**config.mk**
```make
export PLATFORM = ihp-sg13g2
export DESIGN_NAME = sobel_frame_ctrl
export DESIGN_NICKNAME = d
export VERILOG_FILES = /design/src/rtl/sobel_frame_ctrl.sv
export SDC_FILE = /design/constraint.sdc
export NUM_CORES = 1
export LEC_CHECK = 0
export BUFFER_PORTS_ARGS = -buffer_cell sg13g2_buf_2
export CORE_ASPECT_RATIO = 2
export CORE_MARGIN = 20
export CORE_UTILIZATION = 40
export CTS_CLUSTER_SIZE = 5
export DETAILED_ROUTE_END_ITERATION = 16
export PLACE_DENSITY_LB_ADDON = 0.3
export SLEW_MARGIN = 40
export SYNTH_ARGS = -nofsm -noshare
export SYNTH_HDL_FRONTEND = slang
export SYNTH_SLANG_ARGS = --single-unit
```
**constraint.sdc**
```tcl
create_clock -name clock -period 2.1 [get_ports clock]
set_clock_uncertainty 0.1 [all_clocks]
set_input_delay 0.21 -clock clock [delete_from_list [all_inputs] [get_ports clock]]
set_output_delay 0.21 -clock clock [all_outputs]
set_load 0.05 [all_outputs]
```
**src/rtl/sobel_frame_ctrl.sv**
```systemverilog
// Frame sequencer for the Sobel edge datapath: feeds a 3x3 window from the input FIFO and
// writes WIDTH*HEIGHT border-masked results in raster order. Define SOBEL_CTRL_STATS_EN for stall_cycles.
module sobel_frame_ctrl #(
  parameter int WIDTH      = 720,
  parameter int HEIGHT     = 540,
  parameter int DATA_WIDTH = 8
) (
  input  logic                  clock,
  input  logic                  reset,
  output logic                  in_rd_en,
  input  logic                  in_empty,
  input  logic [DATA_WIDTH-1:0] in_dout,
  output logic                  win_clear,
  output logic                  win_shift,
  output logic [DATA_WIDTH-1:0] win_pixel,
  input  logic [DATA_WIDTH-1:0] edge_in,
  output logic                  out_wr_en,
  input  logic                  out_full,
  output logic [DATA_WIDTH-1:0] out_din,
  output logic                  busy,
  output logic                  frame_done
`ifdef SOBEL_CTRL_STATS_EN
  ,
  output logic [31:0]           stall_cycles
`endif
);

  localparam int RW = $clog2(HEIGHT + 1);
  localparam int CW = $clog2(WIDTH);
  localparam int FW = $clog2(WIDTH + 1);
  localparam logic [RW-1:0] ROW_LAST   = RW'(HEIGHT - 1);
  localparam logic [CW-1:0] COL_LAST   = CW'(WIDTH - 1);
  localparam logic [FW-1:0] FLUSH_LAST = FW'(WIDTH);
  localparam logic [31:0]   FILL_LAST  = 32'(WIDTH);
  localparam logic [31:0]   FRAME_LAST = 32'(WIDTH * HEIGHT - 1);

  typedef enum logic [2:0] {IDLE, FILL, RUN, FLUSH, DRAIN} state_t;

  state_t                  state, state_next;
  logic [31:0]             in_cnt;
  logic [FW-1:0]           flush_cnt;
  logic [RW-1:0]           out_row, pend_row;
  logic [CW-1:0]           out_col, pend_col;
  logic                    pend, hold_valid;
  logic [DATA_WIDTH-1:0]   hold_data;
  logic                    hold_ready, pend_ready, xfer, shift, set_pend, border;

  // Two-stage valid/ready pipe: pend (window centre) -> hold -> output FIFO. A stage accepts
  // when it is empty or is emptying this cycle, so each stage can reload on the cycle it drains.
  assign out_wr_en  = hold_valid && !out_full;
  assign out_din    = hold_data;
  assign hold_ready = !hold_valid || out_wr_en;
  assign pend_ready = !pend || hold_ready;
  assign xfer       = pend && hold_ready;
  assign set_pend   = shift && (state == RUN || state == FLUSH);
  assign border     = (pend_row == '0) || (pend_row == ROW_LAST) ||
                      (pend_col == '0) || (pend_col == COL_LAST);
  assign win_shift  = shift;

  always_ff @(posedge clock or posedge reset) begin
    if (reset) state <= IDLE;
    else       state <= state_next;
  end

  always_comb begin
    state_next = state;
    case (state)
      IDLE:    if (!in_empty) state_next = FILL;
      FILL:    if (shift && in_cnt == FILL_LAST) state_next = RUN;
      RUN:     if (shift && in_cnt == FRAME_LAST) state_next = FLUSH;
      FLUSH:   if (shift && flush_cnt == FLUSH_LAST) state_next = DRAIN;
      DRAIN:   if (frame_done) state_next = IDLE;
      default: state_next = IDLE;
    endcase
  end

  // win_clear is masked by reset so every output reads 0 while reset is held.
  always_comb begin
    win_clear  = 1'b0;
    shift      = 1'b0;
    frame_done = 1'b0;
    busy       = (state != IDLE);
    case (state)
      IDLE:    win_clear  = !in_empty && !reset;
      FILL:    shift      = !in_empty;
      RUN:     shift      = !in_empty && pend_ready;
      FLUSH:   shift      = pend_ready;
      DRAIN:   frame_done = !pend && out_wr_en;
      default: ;
    endcase
    in_rd_en  = shift && (state != FLUSH);
    win_pixel = in_rd_en ? in_dout : '0;
  end

  always_ff @(posedge clock or posedge reset) begin
    if (reset) begin
      in_cnt    <= '0;
      flush_cnt <= '0;
      out_row   <= '0;
      out_col   <= '0;
    end else if (state == IDLE) begin
      in_cnt    <= '0;
      flush_cnt <= '0;
      out_row   <= '0;
      out_col   <= '0;
    end else begin
      if (in_rd_en) in_cnt <= in_cnt + 32'd1;
      if (shift && state == FLUSH) flush_cnt <= flush_cnt + 1'b1;
      if (set_pend) begin
        if (out_col == COL_LAST) begin
          out_col <= '0;
          out_row <= out_row + 1'b1;
        end else begin
          out_col <= out_col + 1'b1;
        end
      end
    end
  end

  // edge_in is sampled on the transfer cycle, when the window still holds pend's centre.
  always_ff @(posedge clock or posedge reset) begin
    if (reset) begin
      pend       <= 1'b0;
      pend_row   <= '0;
      pend_col   <= '0;
      hold_valid <= 1'b0;
      hold_data  <= '0;
    end else begin
      if (set_pend) begin
        pend     <= 1'b1;
        pend_row <= out_row;
        pend_col <= out_col;
      end else if (xfer) begin
        pend <= 1'b0;
      end
      if (xfer) begin
        hold_data  <= border ? '0 : edge_in;
        hold_valid <= 1'b1;
      end else if (out_wr_en) begin
        hold_valid <= 1'b0;
      end
    end
  end

`ifdef SOBEL_CTRL_STATS_EN
  logic stall_now;
  assign stall_now = (hold_valid && out_full) || (state == RUN && pend_ready && in_empty);

  always_ff @(posedge clock or posedge reset) begin
    if (reset)
      stall_cycles <= '0;
    else if (state == IDLE && state_next == FILL)
      stall_cycles <= '0;
    else if (stall_now && stall_cycles != 32'hFFFF_FFFF)
      stall_cycles <= stall_cycles + 32'd1;
  end
`endif

endmodule

```
**ihp-sg13g2_excerpts/config.mk**
```make
# Excerpt of ihp-sg13g2/config.mk
# The design's config.mk overrides what is set with ?=.
export DONT_USE_CELLS += \
sg13g2_lgcp_1 \
sg13g2_sighold \
sg13g2_slgcp_1 \
sg13g2_dfrbp_2
export CORE_MARGIN ?= 17.5
export PLACE_DENSITY ?= 0.65
export MIN_ROUTING_LAYER    ?= Metal2
export MAX_ROUTING_LAYER    ?= Metal5
```
**ihp-sg13g2_excerpts/tech.lef**
```lef
# Excerpt of ihp-sg13g2/lef/sg13g2_tech.lef
LAYER Metal1
  TYPE ROUTING ;
  DIRECTION HORIZONTAL ;
  PITCH 0.42 ;
  WIDTH 0.16 ;
END Metal1
LAYER Metal2
  TYPE ROUTING ;
  DIRECTION VERTICAL ;
  PITCH 0.48 ;
  WIDTH 0.20 ;
END Metal2
LAYER Metal3
  TYPE ROUTING ;
  DIRECTION HORIZONTAL ;
  PITCH 0.42 ;
  WIDTH 0.20 ;
END Metal3
LAYER Metal4
  TYPE ROUTING ;
  DIRECTION VERTICAL ;
  PITCH 0.48 ;
  WIDTH 0.20 ;
END Metal4
LAYER Metal5
  TYPE ROUTING ;
  DIRECTION HORIZONTAL ;
  PITCH 0.42 ;
  WIDTH 0.20 ;
END Metal5
# Excerpt of ihp-sg13g2/lef/sg13g2_stdcell.lef
SITE CoreSite
  CLASS CORE ;
  SIZE 0.48 BY 3.78 ;
END CoreSite
```
**ihp-sg13g2_excerpts/setRC.tcl**
```tcl
# Excerpt of ihp-sg13g2/setRC.tcl
# kohm/um and pF/um, for estimates until the routed wires are extracted.
set_layer_rc -layer Metal2 -resistance 2.53519E-03 -capacitance 1.69121E-04
set_layer_rc -layer Metal3 -resistance 1.54329E-03 -capacitance 1.82832E-04
set_layer_rc -layer Metal4 -resistance 6.31424E-04 -capacitance 1.66454E-04
set_layer_rc -layer Metal5 -resistance 6.84051E-04 -capacitance 8.57431E-05
set_wire_rc -signal -resistance 2.07259E-03 -capacitance 1.73072E-04
set_wire_rc -clock -resistance 2.48603E-03 -capacitance 1.44812E-04
```
**ihp-sg13g2_excerpts/cells.lib**
```liberty
/* Parts of the Liberty data used for synthesis and timing (excerpt, values as in the source). It
   holds, for a selection of cell families, the type with the most instances after synthesis of run
   1. It also covers part of the worst setup path after synthesis of run 1. Some of that path's arcs
   have their delay table, in full. Other cells, attributes and tables are omitted. */
/* ihp-sg13g2/lib/sg13g2_stdcell_typ_1p20V_25C.lib */
library (sg13g2_stdcell_typ_1p20V_25C) {
  delay_model : table_lookup;
  capacitive_load_unit (1,pf);
  leakage_power_unit : "1pW";
  time_unit : "1ns";
  voltage_unit : "1V";
  nom_temperature : 25;
  nom_voltage : 1.2;
  operating_conditions (sg13g2_stdcell_typ_1p20V_25C) {
    process : 1;
    temperature : 25;
    voltage : 1.2;
  }
  lu_table_template (TIMING_DELAY_7x7ds1) {
    variable_1 : input_net_transition;
    variable_2 : total_output_net_capacitance;
  }
  cell (sg13g2_and2_1) {
    area : 9.072;
    cell_leakage_power : 137.61;
    pin (X) {
      direction : "output";
      function : "(A*B)";
    }
    pin (A) {
      direction : "input";
      capacitance : 0.00254256;
    }
    pin (B) {
      direction : "input";
      capacitance : 0.00253612;
    }
  }
  cell (sg13g2_dfrbpq_1) {
    area : 48.9888;
    cell_leakage_power : 510.516;
    pin (Q) {
      direction : "output";
      function : "IQ";
      timing () {
        related_pin : "CLK";
        timing_sense : non_unate;
        timing_type : rising_edge;
        cell_rise (TIMING_DELAY_7x7ds1) {
          index_1 ("0.0186, 0.0966, 0.174, 0.3294, 0.6408, 1.263, 2.5074");
          index_2 ("0.001, 0.0234, 0.039, 0.0648, 0.108, 0.18, 0.3");
          values ( \
            "0.156312, 0.221556, 0.264872, 0.336742, 0.456284, 0.655461, 0.98727", \
            "0.193883, 0.259702, 0.303134, 0.374646, 0.494267, 0.693571, 1.02603", \
            "0.219552, 0.28525, 0.328671, 0.400172, 0.519756, 0.718981, 1.05283", \
            "0.258003, 0.323679, 0.367198, 0.438686, 0.558207, 0.75734, 1.0894", \
            "0.313349, 0.378983, 0.422406, 0.494019, 0.613563, 0.812697, 1.14462", \
            "0.389671, 0.455303, 0.498808, 0.570266, 0.689911, 0.889149, 1.22102", \
            "0.492522, 0.55849, 0.601935, 0.673454, 0.793027, 0.992345, 1.32417" \
          );
        }
      }
    }
    pin (CLK) {
      direction : "input";
      capacitance : 0.00276968;
    }
    pin (D) {
      direction : "input";
      capacitance : 0.00141962;
    }
    pin (RESET_B) {
      direction : "input";
      capacitance : 0.00508666;
    }
    ff (IQ,IQN) {
      clear : "RESET_B'";
      clocked_on : "CLK";
      next_state : "D";
    }
  }
  cell (sg13g2_nand2b_1) {
    area : 9.072;
    pin (Y) {
      direction : "output";
      function : "!(!A_N*B)";
      timing () {
        related_pin : "B";
        timing_sense : negative_unate;
        timing_type : combinational;
        cell_fall (TIMING_DELAY_7x7ds1) {
          index_1 ("0.0186, 0.0966, 0.174, 0.3294, 0.6408, 1.263, 2.5074");
          index_2 ("0.001, 0.0234, 0.039, 0.0648, 0.108, 0.18, 0.3");
          values ( \
            "0.0378554, 0.132506, 0.196462, 0.302053, 0.478916, 0.773413, 1.26427", \
            "0.0611691, 0.167966, 0.232847, 0.338875, 0.515902, 0.81089, 1.30158", \
            "0.0754259, 0.198831, 0.266945, 0.37446, 0.551809, 0.846785, 1.33795", \
            "0.0940075, 0.24977, 0.326231, 0.441276, 0.622631, 0.918241, 1.40941", \
            "0.118875, 0.329258, 0.423382, 0.556032, 0.754215, 1.0608, 1.55492", \
            "0.15409, 0.447406, 0.570418, 0.737968, 0.97323, 1.31611, 1.83709", \
            "0.205912, 0.609021, 0.783527, 1.00924, 1.31097, 1.72908, 2.32408" \
          );
        }
      }
    }
    pin (A_N) {
      direction : "input";
      capacitance : 0.00224218;
    }
    pin (B) {
      direction : "input";
      capacitance : 0.00302537;
    }
  }
  cell (sg13g2_nand3_1) {
    area : 9.072;
    cell_leakage_power : 87.1848;
    pin (Y) {
      direction : "output";
      function : "!(A*B*C)";
    }
    pin (A) {
      direction : "input";
      capacitance : 0.00287977;
    }
    pin (B) {
      direction : "input";
      capacitance : 0.00300949;
    }
    pin (C) {
      direction : "input";
      capacitance : 0.00297917;
    }
  }
  cell (sg13g2_nor2_1) {
    area : 7.2576;
    cell_leakage_power : 82.9235;
    pin (Y) {
      direction : "output";
      function : "!(A+B)";
    }
    pin (A) {
      direction : "input";
      capacitance : 0.00304068;
    }
    pin (B) {
      direction : "input";
      capacitance : 0.00291906;
    }
  }
  cell (sg13g2_xor2_1) {
    area : 14.5152;
    cell_leakage_power : 184.817;
    pin (X) {
      direction : "output";
      function : "(A^B)";
    }
    pin (A) {
      direction : "input";
      capacitance : 0.00574527;
    }
    pin (B) {
      direction : "input";
      capacitance : 0.00513561;
    }
  }
}
```
### Yosys cells after proc, flatten, opt, wreduce, memory -nomap -nowiden

Index checks and enable logic that the tools add are counted.

| storage, ports and cells | value |
|---|---|
| register bits | 95 |
| output and inout port bits | 22 |

| cells by class | value |
|---|---|
| reductions and logical operators | 34 |
| eq/ne operators | 16 |
| multiplexer cells | 25 |
| add/subtract/negate cells | 4 |

Operators by type and width:

| kind | count |
|---|---|
| $mux W10 | 8 |
| $mux W32 | 2 |
| $eq A10 B10 Y1 const B | 4 |
| $add A32 B1 Y32 const B | 1 |
| $eq A32 B10 Y1 const B | 1 |
| $eq A32 B19 Y1 const B | 1 |
| $add A10 B1 Y10 const B | 3 |
| $logic_not A10 Y1 | 2 |
| $mux W8 | 2 |
| $mux W3 | 5 |
| $pmux W3 S5 | 1 |
| $reduce_bool A2 Y1 | 6 |
| $logic_and A1 B1 Y1 | 11 |
| $eq A3 B2 Y1 const B | 2 |
| $logic_or A1 B1 Y1 | 6 |
| $mux W1 | 6 |
| $ne A2 B2 Y1 const B | 3 |
| $logic_not A1 Y1 | 5 |
| $reduce_and A5 Y1 | 1 |
| $ne A2 B1 Y1 const B | 2 |
| $eq A3 B1 Y1 const B | 1 |
| $eq A3 B3 Y1 const B | 1 |
| $logic_not A3 Y1 | 1 |
| $ne A3 B2 Y1 const B | 1 |
| other kinds (3) | 3 |

### Longest topological paths before layout

Gate-level depths: netlist of run 1.

| logic depth | value |
|---|---|
| depth in word-level cells | 9 |
| mapped depth | 9 |
| mapped depth without buffers | 7 |

### Least setup slack after synthesis of run 1

Ideal clock, no wire load.

| timing path | value |
|---|---|
| path kind | reg-to-output |
| start | register hold_valid |
| end | output port frame_done |
| data required time | 1.790 ns |
| cell stages (with the launch flop) | 4 |
| arrival time | 1.400 ns |
| setup slack | 0.390 ns |
| cell sequence | dfrbpq_1 -> nor2b_1 -> nand2b_1 -> nor4_1 |

| between the ends | value |
|---|---|
| cells in the longest elaborated chain, start to end | 3 |

RTL lines:

| item | RTL line | text |
|---|---|---|
| from (decl) | 44 | `logic pend, hold_valid;` |
| from (signal assigned) | 126 | `hold_valid <= 1'b0;` |
| from (signal assigned) | 138 | `hold_valid <= 1'b1;` |
| from (signal assigned) | 140 | `hold_valid <= 1'b0;` |
| $logic_and A1 B1 Y1 | 50 | `assign out_wr_en = hold_valid && !out_full;` |
| net out_wr_en | 17 | `output logic out_wr_en,` |
| $logic_and A1 B1 Y1 | 88 | `DRAIN: frame_done = !pend && out_wr_en;` |
| $mux W1 | 83 | `case (state)` |
| to (decl) | 21 | `output logic frame_done` |

The timed path passes the listed nets, and every way through them passes these cells.

### Worst setup path in the final report of run 1

| timing path | value |
|---|---|
| start | register state[2] |
| end | output port win_pixel[3] |

| between the ends | value |
|---|---|
| cells in the longest elaborated chain, start to end | 4 |
| elaborated cells on any way between the ends | 7 |
| those cells by class | eq/ne: 4; mux: 2; reduce/logical: 1 |

RTL lines:

| item | RTL line | text |
|---|---|---|
| from (decl) | 39 | `state_t state, state_next;` |
| from (signal assigned) | 62 | `else state <= state_next;` |
| $eq A3 B2 Y1 or $eq A3 B1 Y1 (tied branches) | 83 |  |
| $pmux W1 S3 | 83 |  |
| $logic_and A1 B1 Y1 * | 91 | `in_rd_en = shift && (state != FLUSH);` |
| $mux W8 * | 92 | `win_pixel = in_rd_en ? in_dout : '0;` |
| to (decl) | 15 | `output logic [DATA_WIDTH-1:0] win_pixel,` |

Every way passes the cells marked *; elsewhere a longest branch is shown, timed or not.

### Use of the excerpt's cells after synthesis of run 1

Instances and area:

| cell | count | total area (µm²) |
|---|---|---|
| dfrbpq_1 | 95 | 4,653.9 |
| nor2_1 | 62 | 450.0 |
| xor2_1 | 35 | 508.0 |
| nand3_1 | 31 | 281.2 |
| and2_1 | 25 | 226.8 |
| nand2b_1 | 7 | 63.5 |
| types not in the excerpt (28) | 223 | 2,496.5 |
| total | 478 | 8,680.0 |

### Worst setup path after synthesis of run 1, arc by arc

Ideal clock, no wire load.

| launch | value |
|---|---|
| path kind | reg-to-output |
| clock arrival at the launching flip-flop | 0.0000 ns |

Arcs:

| cell | timing arc | edge in and out | input slew (ns) | output load (pF) | arc delay (ns) | arrival at the output (ns) |
|---|---|---|---|---|---|---|
| dfrbpq_1 | CLK->Q | rise->rise | 0.0000 | 0.0140 | 0.1852 | 0.1852 |
| nor2b_1 | B_N->Y | rise->rise | 0.0672 | 0.0531 | 0.3956 | 0.5808 |
| nand2b_1 | B->Y | rise->fall | 0.4468 | 0.0056 | 0.1396 | 0.7204 |
| nor4_1 | D->Y | fall->rise | 0.0966 | 0.0500 | 0.6800 | 1.4005 |

| at the end point | value |
|---|---|
| arrival time | 1.4005 ns |
| data required time | 1.7900 ns |
| setup slack | 0.3895 ns |

==> results of run 1 <==
[cell type report]
type / instances / area, um^2 / area share, %
clock inverter: 1 / 5.443 / 0.05479
multi-input combinational: 340 / 3614 / 36.38
sequential: 95 / 4654 / 46.85
inverter: 16 / 88.91 / 0.8950
clock buffer: 17 / 749.3 / 7.543
timing repair buffer: 93 / 821.9 / 8.274
[timing repair]
item / in CTS / in global routing
endpoints found under the hold margin: 8 / 0
setup endpoints to repair: 0 / 0
hold buffers: 8 / 0
[state kept, by name, indices dropped and copies added, names as in the netlist]
register and cells:
flush_cnt 10, hold_valid 1, in_cnt 32, out_col 10, out_din 8, out_row 10
pend 1, pend_col 10, pend_row 10, state 3
[cells in the final DEF (no fill, tap or decap), types with 2 or more instances in the layout]
cell / count
nor2_1: 62
nor2b_1: 5
nor4_2: 2
and2_1: 25
nor4_1: 13
buf_2: 41
dlygate4sd3_1: 8
dfrbpq_1: 95
nand4_1: 23
nand2_1: 30
buf_16: 16
inv_1: 16
buf_1: 44
nand2b_1: 7
and3_1: 3
and4_1: 6
nor3_2: 3
nand3_1: 31
or4_1: 3
nor3_1: 11
mux2_1: 18
o21ai_1: 16
xnor2_1: 17
xor2_1: 35
a21o_1: 13
a22oi_1: 3
a21oi_1: 7
[per-stage QoR]
stage          hold slack [ns]  instance area (um^2)
2_1_floorplan           0.1632                  8682
3_3_place_gp            0.1753                  9048
3_5_place_dp            0.1788                  9048
4_1_cts                0.02827                  9934
5_1_grt                0.03807                  9934
6_report               0.04445                  9934
[final timing paths]
| path | startpoint | endpoint | slack (ns) | cells after the start |
|---|---|---|---|---|
| setup / recovery | state[2] | win_pixel[3] | 0.25 | 7 |
| max in group asynchronous | reset | out_din[6] | 1.27 | 4 |
| hold reg to reg | pend_col[4] | pend_col[4] | 0.19 | 2 |
| min in group asynchronous | reset | out_din[1] | 0.11 | 2 |
| hold / removal | out_full | hold_valid | 0.04 | 3 |
| setup reg to reg | in_cnt[2] | in_cnt[31] | 0.32 | 7 |
[layer usage]
layer	vias to the layer above	track usage, %	routed length, um
Metal2	1613	16.84	8859
Metal5	-	0	0
Metal1	1882	-	-
Metal4	0	0	406
Metal3	58	7.485	5123
[tightest hold or removal path: cells and delay by family]
family,cells,cell delay [ns]
buffers and inverters,1,0.08
AND/OR/NAND/NOR,2,0.11
[power groups by stage]
stage,Clock (mW),Sequential (mW),Combinational (mW)
floorplan,0,2.55,0.147
global placement,0,2.57,0.136
detailed placement,0,2.57,0.141
CTS,1.69,2.55,0.150
global route,1.75,2.56,0.163
finish,1.66,2.55,0.149
[logic make-up (layout without fill, tap and decap cells)]
group	after synthesis	after routing	synth area share [%]
and+or+nand+nor	231	231	24.50
DFF	95	95	53.62
xor gates and xnor gates	52	52	8.696
buffers and inverters	43	127	4.745
AOI/OAI and AO/OA	39	39	4.681
muxes	18	18	3.763
[Yosys cell counts]
cell type / instances
nor3_2: 3
and2_1: 25
or4_1: 3
nor3_1: 11
a21oi_1: 7
buf_4: 6
and3_1: 3
and4_1: 6
nor2_1: 62
xor2_1: 35
or2_1: 1
inv_1: 16
nand2b_1: 7
or3_1: 1
nand2_1: 30
nand3_1: 31
nor2b_2: 1
dfrbpq_1: 95
nor4_1: 13
nor2_2: 1
buf_2: 2
nand2b_2: 1
xnor2_1: 17
and4_2: 1
nand4_1: 23
buf_1: 14
nor4_2: 2
o21ai_1: 16
a21o_1: 13
mux2_1: 18
buf_8: 5
nand3b_1: 1
nor2b_1: 5
a22oi_1: 3
==> results.txt, run 1 <==
Sw Pwr = 650.0 uW
Setup crit start kind = flop
vias in the first global route = 3637
Leakage = 757.3 nW
Die Span X = 144.2 um
CP Max Fanout = 8
Sw Share = 14.91%
final cycle utilization of the critical path = 88.23%
post-CTS sizing = 0
most used cell, CP = buf_1
clk sinks = 95
Mapped Area = 8680 um^2
ant diodes = 0
post-synthesis sequential area ratio = 53.62%
FMAX = 539.7 MHz
Antenna Violating Nets Remaining = 0
CP peak stage delay = 0.23 ns
outcome = complete, but fails checks
DR vias = 3553
Critical path buffers and inverters = 4
Syn Inst Count = 478
initial antenna violation count = 0
CP cell instances = buf_1, nor2_1, nand3_1, inv_1, buf_1, and2_1, buf_2
Die ar. = 35800 um^2
peak supply drop = 7387 uV
core box area = 21160 um^2
final core utilization = 46.94%
post-synth top area cell = dfrbpq_1
port bufs = 41
Final GP Congestion = 0.5339
DRT Pass-1 Iters = 4
Slew Limit Headroom = 82.98%
Post-CTS Setup Inserts = 0
Place WS = 0.3365 ns
Worst-Margin Slew = 0.4267 ns
HP Class = in2reg
max_cap viols = 0
CTS root buf = buf_8
DR DRC count = 0
Post-Syn Area per Cell = 18.16 um^2
first-pass GRT wire length = 23250 um
failing checks = fanout limit
Area contributors post-synth = dfrbpq_1, xor2_1, nor2_1
DP HPWL = 11200 um
share of layout cells above drive strength 1 = 12.10%
Power Internal = 3.710 mW
Final setup violation count = 0
H-tree levels = 4
clock latency on the worst-skew pair = 0.30 ns
PwrDens = 439.0 nW/um^2
wire per inst = 25.60 um
Cells after DPL = 536
setup ws final = 0.2473 ns
Clock power frac = 38.0%
Reg power frac = 58.6%
GRT overflow = 0
Layout fillers = 1234
Die H = 248.3 um
max-fanout violation count = 1
Max Slew Vio Count = 0
Final min period = 1.853 ns
clock slew at reported path FFs = 0.03 ns
Yosys cell types = 34
Worst setup EP type = output pin
P&R area growth vs syn = 14.44%
RSZ-0062 raised after global routing = false
CP required = 1.79 ns
overall power = 4.361 mW
pin count of the biggest net entering global routing = 17
initial drt markers = 212
count of final hold-check violations = 0
clock buffer count from CTS = 17
Logic pwr share = 3.4%
Via density = 6.322
# Taps = 0
final cell count without fillers = 562
slowest CP cell = dfrbpq_1
Synthesis Warnings = 1
total routed wirelength = 14390 um
IO Count = 42
setup TNS = 0 ns
clock buffer depth = 2
#FFs+latches synth = 95
row cnt = 54
Setup CP Type = reg2out
CTS tree = built
synthesized net count = 498
Synth top area share = 53.62%
Layout Nets = 583
CP delay by family, top = buffers and inverters
all-layer global routing usage = 5.766%
Worst Path Arrival = 1.54 ns
initial core utilization = 41.02%
Note: power is estimated with default switching activity, not from simulation.
==> run 2: changes to the inputs <==
clock period = 1.6 ns   (was 2.1 ns; I/O delays follow)
==> run 2 against run 1 <==
  * The flow still finishes with violations (fanout limit)
  * Sequential power up 31%
  * Critical path depth down 1
  * Hold slack better by 0.011 ns
  * Clock power up 32%
  * Register-to-register slack worse by 0.20 ns
  * Final cell count up 7.3%
  * Clock-buffer cell count unchanged
  * Via count up 5.3%
  * Die area unchanged
  * Power up 32%
  * Combinational power up 71%
  * Critical endpoint is now win_pixel[4]
==> results.txt, run 2 (same netlist as run 1, synthesis figures left out) <==
outcome = complete, but fails checks
failing checks = fanout limit
HP Class = in2async
WL Metal2 = 9580 um (+8.1%)
Layout Nets = 624 (+7.0%)
setup TNS = 0 ns (unchanged)
Die ar. = 35800 um^2 (unchanged)
count of final hold-check violations = 0 (unchanged)
DP HPWL = 11750 um (+4.9%)
P&R area growth vs syn = 20.11%
CP delay by family, top = simple AND/OR/NAND/NOR gates
max reg flops = 32 (unchanged)
Placed Area = 9261 um^2 (+2.3%)
Slew Limit Headroom = 90.38% (+7.4 points)
Final min period = 1.503 ns
port bufs = 41 (unchanged)
Reg power frac = 57.7% (-0.9 points)
clock slew at reported path FFs = 0.03 ns (about the same)
Cells after DPL = 560 (+4.5%)
cell area after layout = 10430 um^2 (+4.9%)
Worst setup EP type = output pin
FMAX = 665.1 MHz
CTS root buf = buf_8
final cycle utilization of the critical path = 93.97%
all-layer global routing usage = 5.916% (+0.15 points)
CTS tree = built
Critical path buffers and inverters = 3 (-1)
hold slack = 0.05496 ns (+0.01051 ns)
first-pass GRT wire length = 23950 um (+3.0%)
CP required = 1.34 ns (-0.45 ns)
peak supply drop = 7385 uV (about the same)
Sw Share = 15.11% (+0.20 points)
Max Slew Vio Count = 0 (unchanged)
core box area = 21160 um^2 (unchanged)
row cnt = 54 (unchanged)
clock latency on the worst-skew pair = 0.30 ns (about the same)
max_cap viols = 0 (unchanged)
IO Count = 42 (unchanged)
Via density = 6.206 (-1.8%)
Metal3 routed WL = 5119 um (about the same)
commonest non-fill, non-tap cell in the layout = dfrbpq_1
ant diodes = 0 (unchanged)
Logic pwr share = 4.4% (+1.0 points)
Setup crit start kind = flop
clock buffer depth = 2 (unchanged)
DRT Pass-1 Iters = 4 (unchanged)
Worst Path Arrival = 1.24 ns (-0.30 ns)
Die H = 248.3 um (unchanged)
CP cell instances = nor2_1, nand3_1, inv_2, buf_8, and2_1, buf_4
clk sinks = 95 (unchanged)
# Taps = 0 (unchanged)
final core utilization = 49.26% (+2.3 points)
Leakage = 737.1 nW (-2.7%)
initial antenna violation count = 0 (unchanged)
CP peak stage delay = 0.22 ns (about the same)
most frequent cells in the layout = dfrbpq_1, buf_1, nor2_1
slowest CP cell = dfrbpq_1
total routed wirelength = 15210 um (+5.7%)
PwrDens = 554.0 nW/um^2 (+26%)
Clock power frac = 37.8% (-0.2 points)
Final setup violation count = 0 (unchanged)
initial drt markers = 146 (-31%)
Setup CP Type = reg2out
Power Internal = 4.902 mW (+32%)
Die Span X = 144.2 um (unchanged)
vias in the first global route = 3704 (+1.8%)
H-tree levels = 4 (unchanged)
Sw Pwr = 872.5 uW (+34%)
max-fanout violation count = 1 (unchanged)
final cell count without fillers = 603 (+7.3%)
Worst-Margin Slew = 0.2411 ns (-0.1856 ns)
clock buffer count from CTS = 17 (unchanged)
GRT overflow = 0 (unchanged)
wire per inst = 25.23 um (-1.5%)
Top reg by flops = in_cnt
initial core utilization = 41.02% (unchanged)
pin count of the biggest net entering global routing = 17 (unchanged)
DR vias = 3742 (+5.3%)
DR DRC count = 0 (unchanged)
CP Max Fanout = 8 (unchanged)
share of layout cells above drive strength 1 = 15.59% (+3.5 points)
Antenna Violating Nets Remaining = 0 (unchanged)
Metal4 WL post-DR = 512 um (+26%)
Final GP Congestion = 0.5267 (-1.3%)
==> run 2: metal layers <==
layer | part of all wire (%) | track usage [%]
Metal2 | 63 | 18.19
Metal3 | 34 | 7.003
Metal4 | 3.4 | 0
Metal5 | 0 | 0
==> run 2: worst paths after layout <==
kind / from / end / slack (ns) / depth (start not counted)
setup / recovery: state[2] / win_pixel[4] / 0.1 / 6
hold / removal: reset / in_cnt[21] / 0.05 / 2
setup reg to reg: in_cnt[11] / in_cnt[30] / 0.12 / 8
hold reg to reg: pend_col[4] / pend_col[4] / 0.20 / 2
max in group asynchronous: reset / out_din[2] / 0.89 / 4
min in group clock: in_empty / pend / 0.12 / 3
==> run 2: power groups by stage <==
stage	combinational, mW	sequential (mW)	clock [mW]
CTS	0.241	3.33	2.22
global placement	0.221	3.36	0
global route	0.279	3.34	2.31
floorplan	0.194	3.35	0
detailed placement	0.225	3.36	0
finish	0.255	3.33	2.19
==> run 2: area by class of cell <==
cell class                      count  area (um^2)
Fill cell                        1208        10740
Sequential cell                    95         4665
Multi-Input combinational cell    340         3627
Timing Repair Buffer              134         1288
Clock buffer                       17        749.3
Inverter                           16        90.72
Clock inverter                      1        5.443
==> run 2: what timing repair did <==
action,CTS,global route
gates cloned,0,0
setup buffers,1,15
pin swaps,1,6
resized for setup,4,26
setup endpoints to repair,8,23
hold endpoints to repair,9,0
hold buffers,9,0
==> run 2: per-stage QoR <==
stage               worst slack, ns  total power, mW
finish                      0.09655            5.776
global route              -0.009790            5.927
detailed placement          0.04870            3.582
CTS                       0.0001320            5.788
floorplan                    0.1131            3.540
global placement             0.1019            3.577
==> run 3: changes to the inputs <==
==> constraint.sdc (replaced) <==
create_clock -name clock -period 1.6 [get_ports clock]
set_clock_uncertainty 0.1 [all_clocks]
set_input_delay 0.24 -clock clock [delete_from_list [all_inputs] [get_ports clock]]
set_output_delay 0.24 -clock clock [all_outputs]
set_load 0.05 [all_outputs]
==> run 3 against run 2 <==
  * The flow still finishes with violations (fanout limit)
  * Sequential cell count stayed put
  * Global-route usage about the same
  * Via count is 3.7% lower
  * Critical path type is now reg2reg
  * Largest cell class unchanged
==> results.txt, run 3 (same netlist as run 1, synthesis figures left out) <==
first-pass GRT wire length = 23440 um (-2.1%)
Clock power frac = 38.1% (+0.3 points)
CTS root buf = buf_8
Sw Share = 15.21% (+0.11 points)
setup TNS = 0 ns (unchanged)
Setup crit start kind = flop
Layout fillers = 1210 (+0.17%)
initial drt markers = 180 (+23%)
wire per inst = 25.76 um (+2.1%)
DRT Pass-1 Iters = 4 (unchanged)
CTS tree = built
PwrDens = 567.1 nW/um^2 (+2.4%)
row cnt = 54 (unchanged)
pin count of the biggest net entering global routing = 17 (unchanged)
core box area = 21160 um^2 (unchanged)
Worst Path Arrival = 1.62 ns (+0.38 ns)
Die H = 248.3 um (unchanged)
max reg flops = 32 (unchanged)
Slew Limit Headroom = 83.42% (-7.0 points)
Worst R2R Setup Slack = 0.06 ns (-0.06 ns)
clock buffer depth = 2 (unchanged)
failing checks = fanout limit
max-fanout violation count = 1 (unchanged)
multi-input logic area = 3636 um^2 (+0.25%)
Worst setup EP type = flop
port bufs = 41 (unchanged)
DR DRC count = 0 (unchanged)
all-layer global routing usage = 5.872% (-0.045 points)
P&R area growth vs syn = 16.99%
initial antenna violation count = 0 (unchanged)
Antenna Violating Nets Remaining = 0 (unchanged)
Sw Pwr = 876.2 uW (+0.42%)
CP peak stage delay = 0.20 ns (-0.02 ns)
Reg power frac = 57.8% (about the same)
most frequent cells in the layout = dfrbpq_1, nor2_1, buf_1
initial core utilization = 41.02% (unchanged)
HP Class = in2reg
H-tree levels = 4 (unchanged)
clock latency on the worst-skew pair = 0.31 ns (about the same)
Worst-Margin Slew = 0.4157 ns (+0.1746 ns)
vias in the first global route = 3517 (-5.0%)
clock slew at reported path FFs = 0.03 ns (about the same)
Final min period = 1.537 ns (+0.03317 ns)
# Taps = 0 (unchanged)
peak supply drop = 5442 uV (-26%)
FMAX = 650.8 MHz (-2.2%)
Layout Nets = 603 (-3.4%)
ant diodes = 0 (unchanged)
IO Count = 42 (unchanged)
Top reg by flops = in_cnt
CP Max Fanout = 7 (-1)
Logic pwr share = 4.2% (-0.2 points)
max_cap viols = 0 (unchanged)
Final setup violation count = 0 (unchanged)
count of final hold-check violations = 0 (unchanged)
GRT overflow = 0 (unchanged)
Max Slew Vio Count = 0 (unchanged)
final cycle utilization of the critical path = 96.04% (+2.1 points)
Die Span X = 144.2 um (unchanged)
Die ar. = 35800 um^2 (unchanged)
hold slack = 0.03080 ns (-0.02416 ns)
Setup CP Type = reg2reg
final core utilization = 47.99% (-1.3 points)
Leakage = 747.7 nW (+1.4%)
Seq. cell area = 4659 um^2 (-0.12%)
share of layout cells above drive strength 1 = 14.26% (-1.3 points)
DR vias = 3604 (-3.7%)
Via density = 6.192 (-0.21%)
CP required = 1.68 ns (+0.34 ns)
DP HPWL = 11700 um (-0.46%)
commonest non-fill, non-tap cell in the layout = dfrbpq_1
clock buffer count from CTS = 17 (unchanged)
total routed wirelength = 14990 um (-1.5%)
clk sinks = 95 (unchanged)
slowest CP cell = dfrbpq_2
Final GP Congestion = 0.5303 (+0.68%)
outcome = complete, but fails checks
Power Internal = 4.882 mW (-0.41%)
CP cell instances = buf_1, buf_1, and2_1, nand4_1, nor3_2, nand4_1, xor2_1, nor2_1
[run 3: worst paths after layout]
path,from,endpoint,cells after the start
min in group asynchronous,reset,in_cnt[31],2
hold reg to reg,pend_col[4],pend_col[4],2
setup / recovery,state[1],flush_cnt[9],8
setup reg to reg,state[1],flush_cnt[9],8
max in group asynchronous,reset,flush_cnt[7],4
hold / removal,edge_in[7],out_din[7],2
[run 3: what timing repair did]
action	4_1_cts	5_1_grt
hold buffers	0	3
pin swaps	0	2
setup buffers	0	4
gates resized for setup	12	6
endpoints found under the setup margin	9	11
endpoints found under the hold margin	0	3
[run 3: layout make-up]
cell class | count | area share (%)
clock buffer | 17 | 7.379
clock inverter | 1 | 0.05360
inverter | 16 | 0.8933
multi-input combinational | 340 | 35.80
sequential | 95 | 45.88
timing repair buffer | 113 | 9.987
[run 3: layer usage]
metal / vias up / wire length (um) / part of all wire, % / global-route usage (%)
Metal1: 1922 / - / - / -
Metal5: - / 2 / 0.013 / 0
Metal4: 2 / 272 / 1.8 / 0
Metal3: 65 / 5058 / 34 / 6.955
Metal2: 1615 / 9656 / 64 / 18.04
[run 3: power groups by stage]
stage                     Clock [mW]  Sequential, mW  Combinational, mW
after floorplan                    0            3.35              0.194
after global placement             0            3.35              0.226
after detailed placement           0            3.35              0.230
after CTS                       2.23            3.33              0.236
after global routing            2.32            3.33              0.263
final                           2.19            3.33              0.242
[run 3: critical path: cells and delay by family (launching register included)]
family        cells  cell delay, ns
xor+xnor          1            0.14
buf+inv           2            0.28
flops             1            0.20
simple gates      5            0.71
[run 3: stage by stage]
stage | setup WS, ns | cell area [um^2] | total power [mW] | cells
finish | 0.06338 | 10160 | 5.759 | 582
global route | -0.01174 | 10160 | 5.919 | 582
CTS | 0.001240 | 10060 | 5.795 | 575
detailed placement | 0.08427 | 9250 | 3.583 | 557
global placement | 0.09245 | 9250 | 3.580 | 557
floorplan | 0.03313 | 8693 | 3.540 | 478
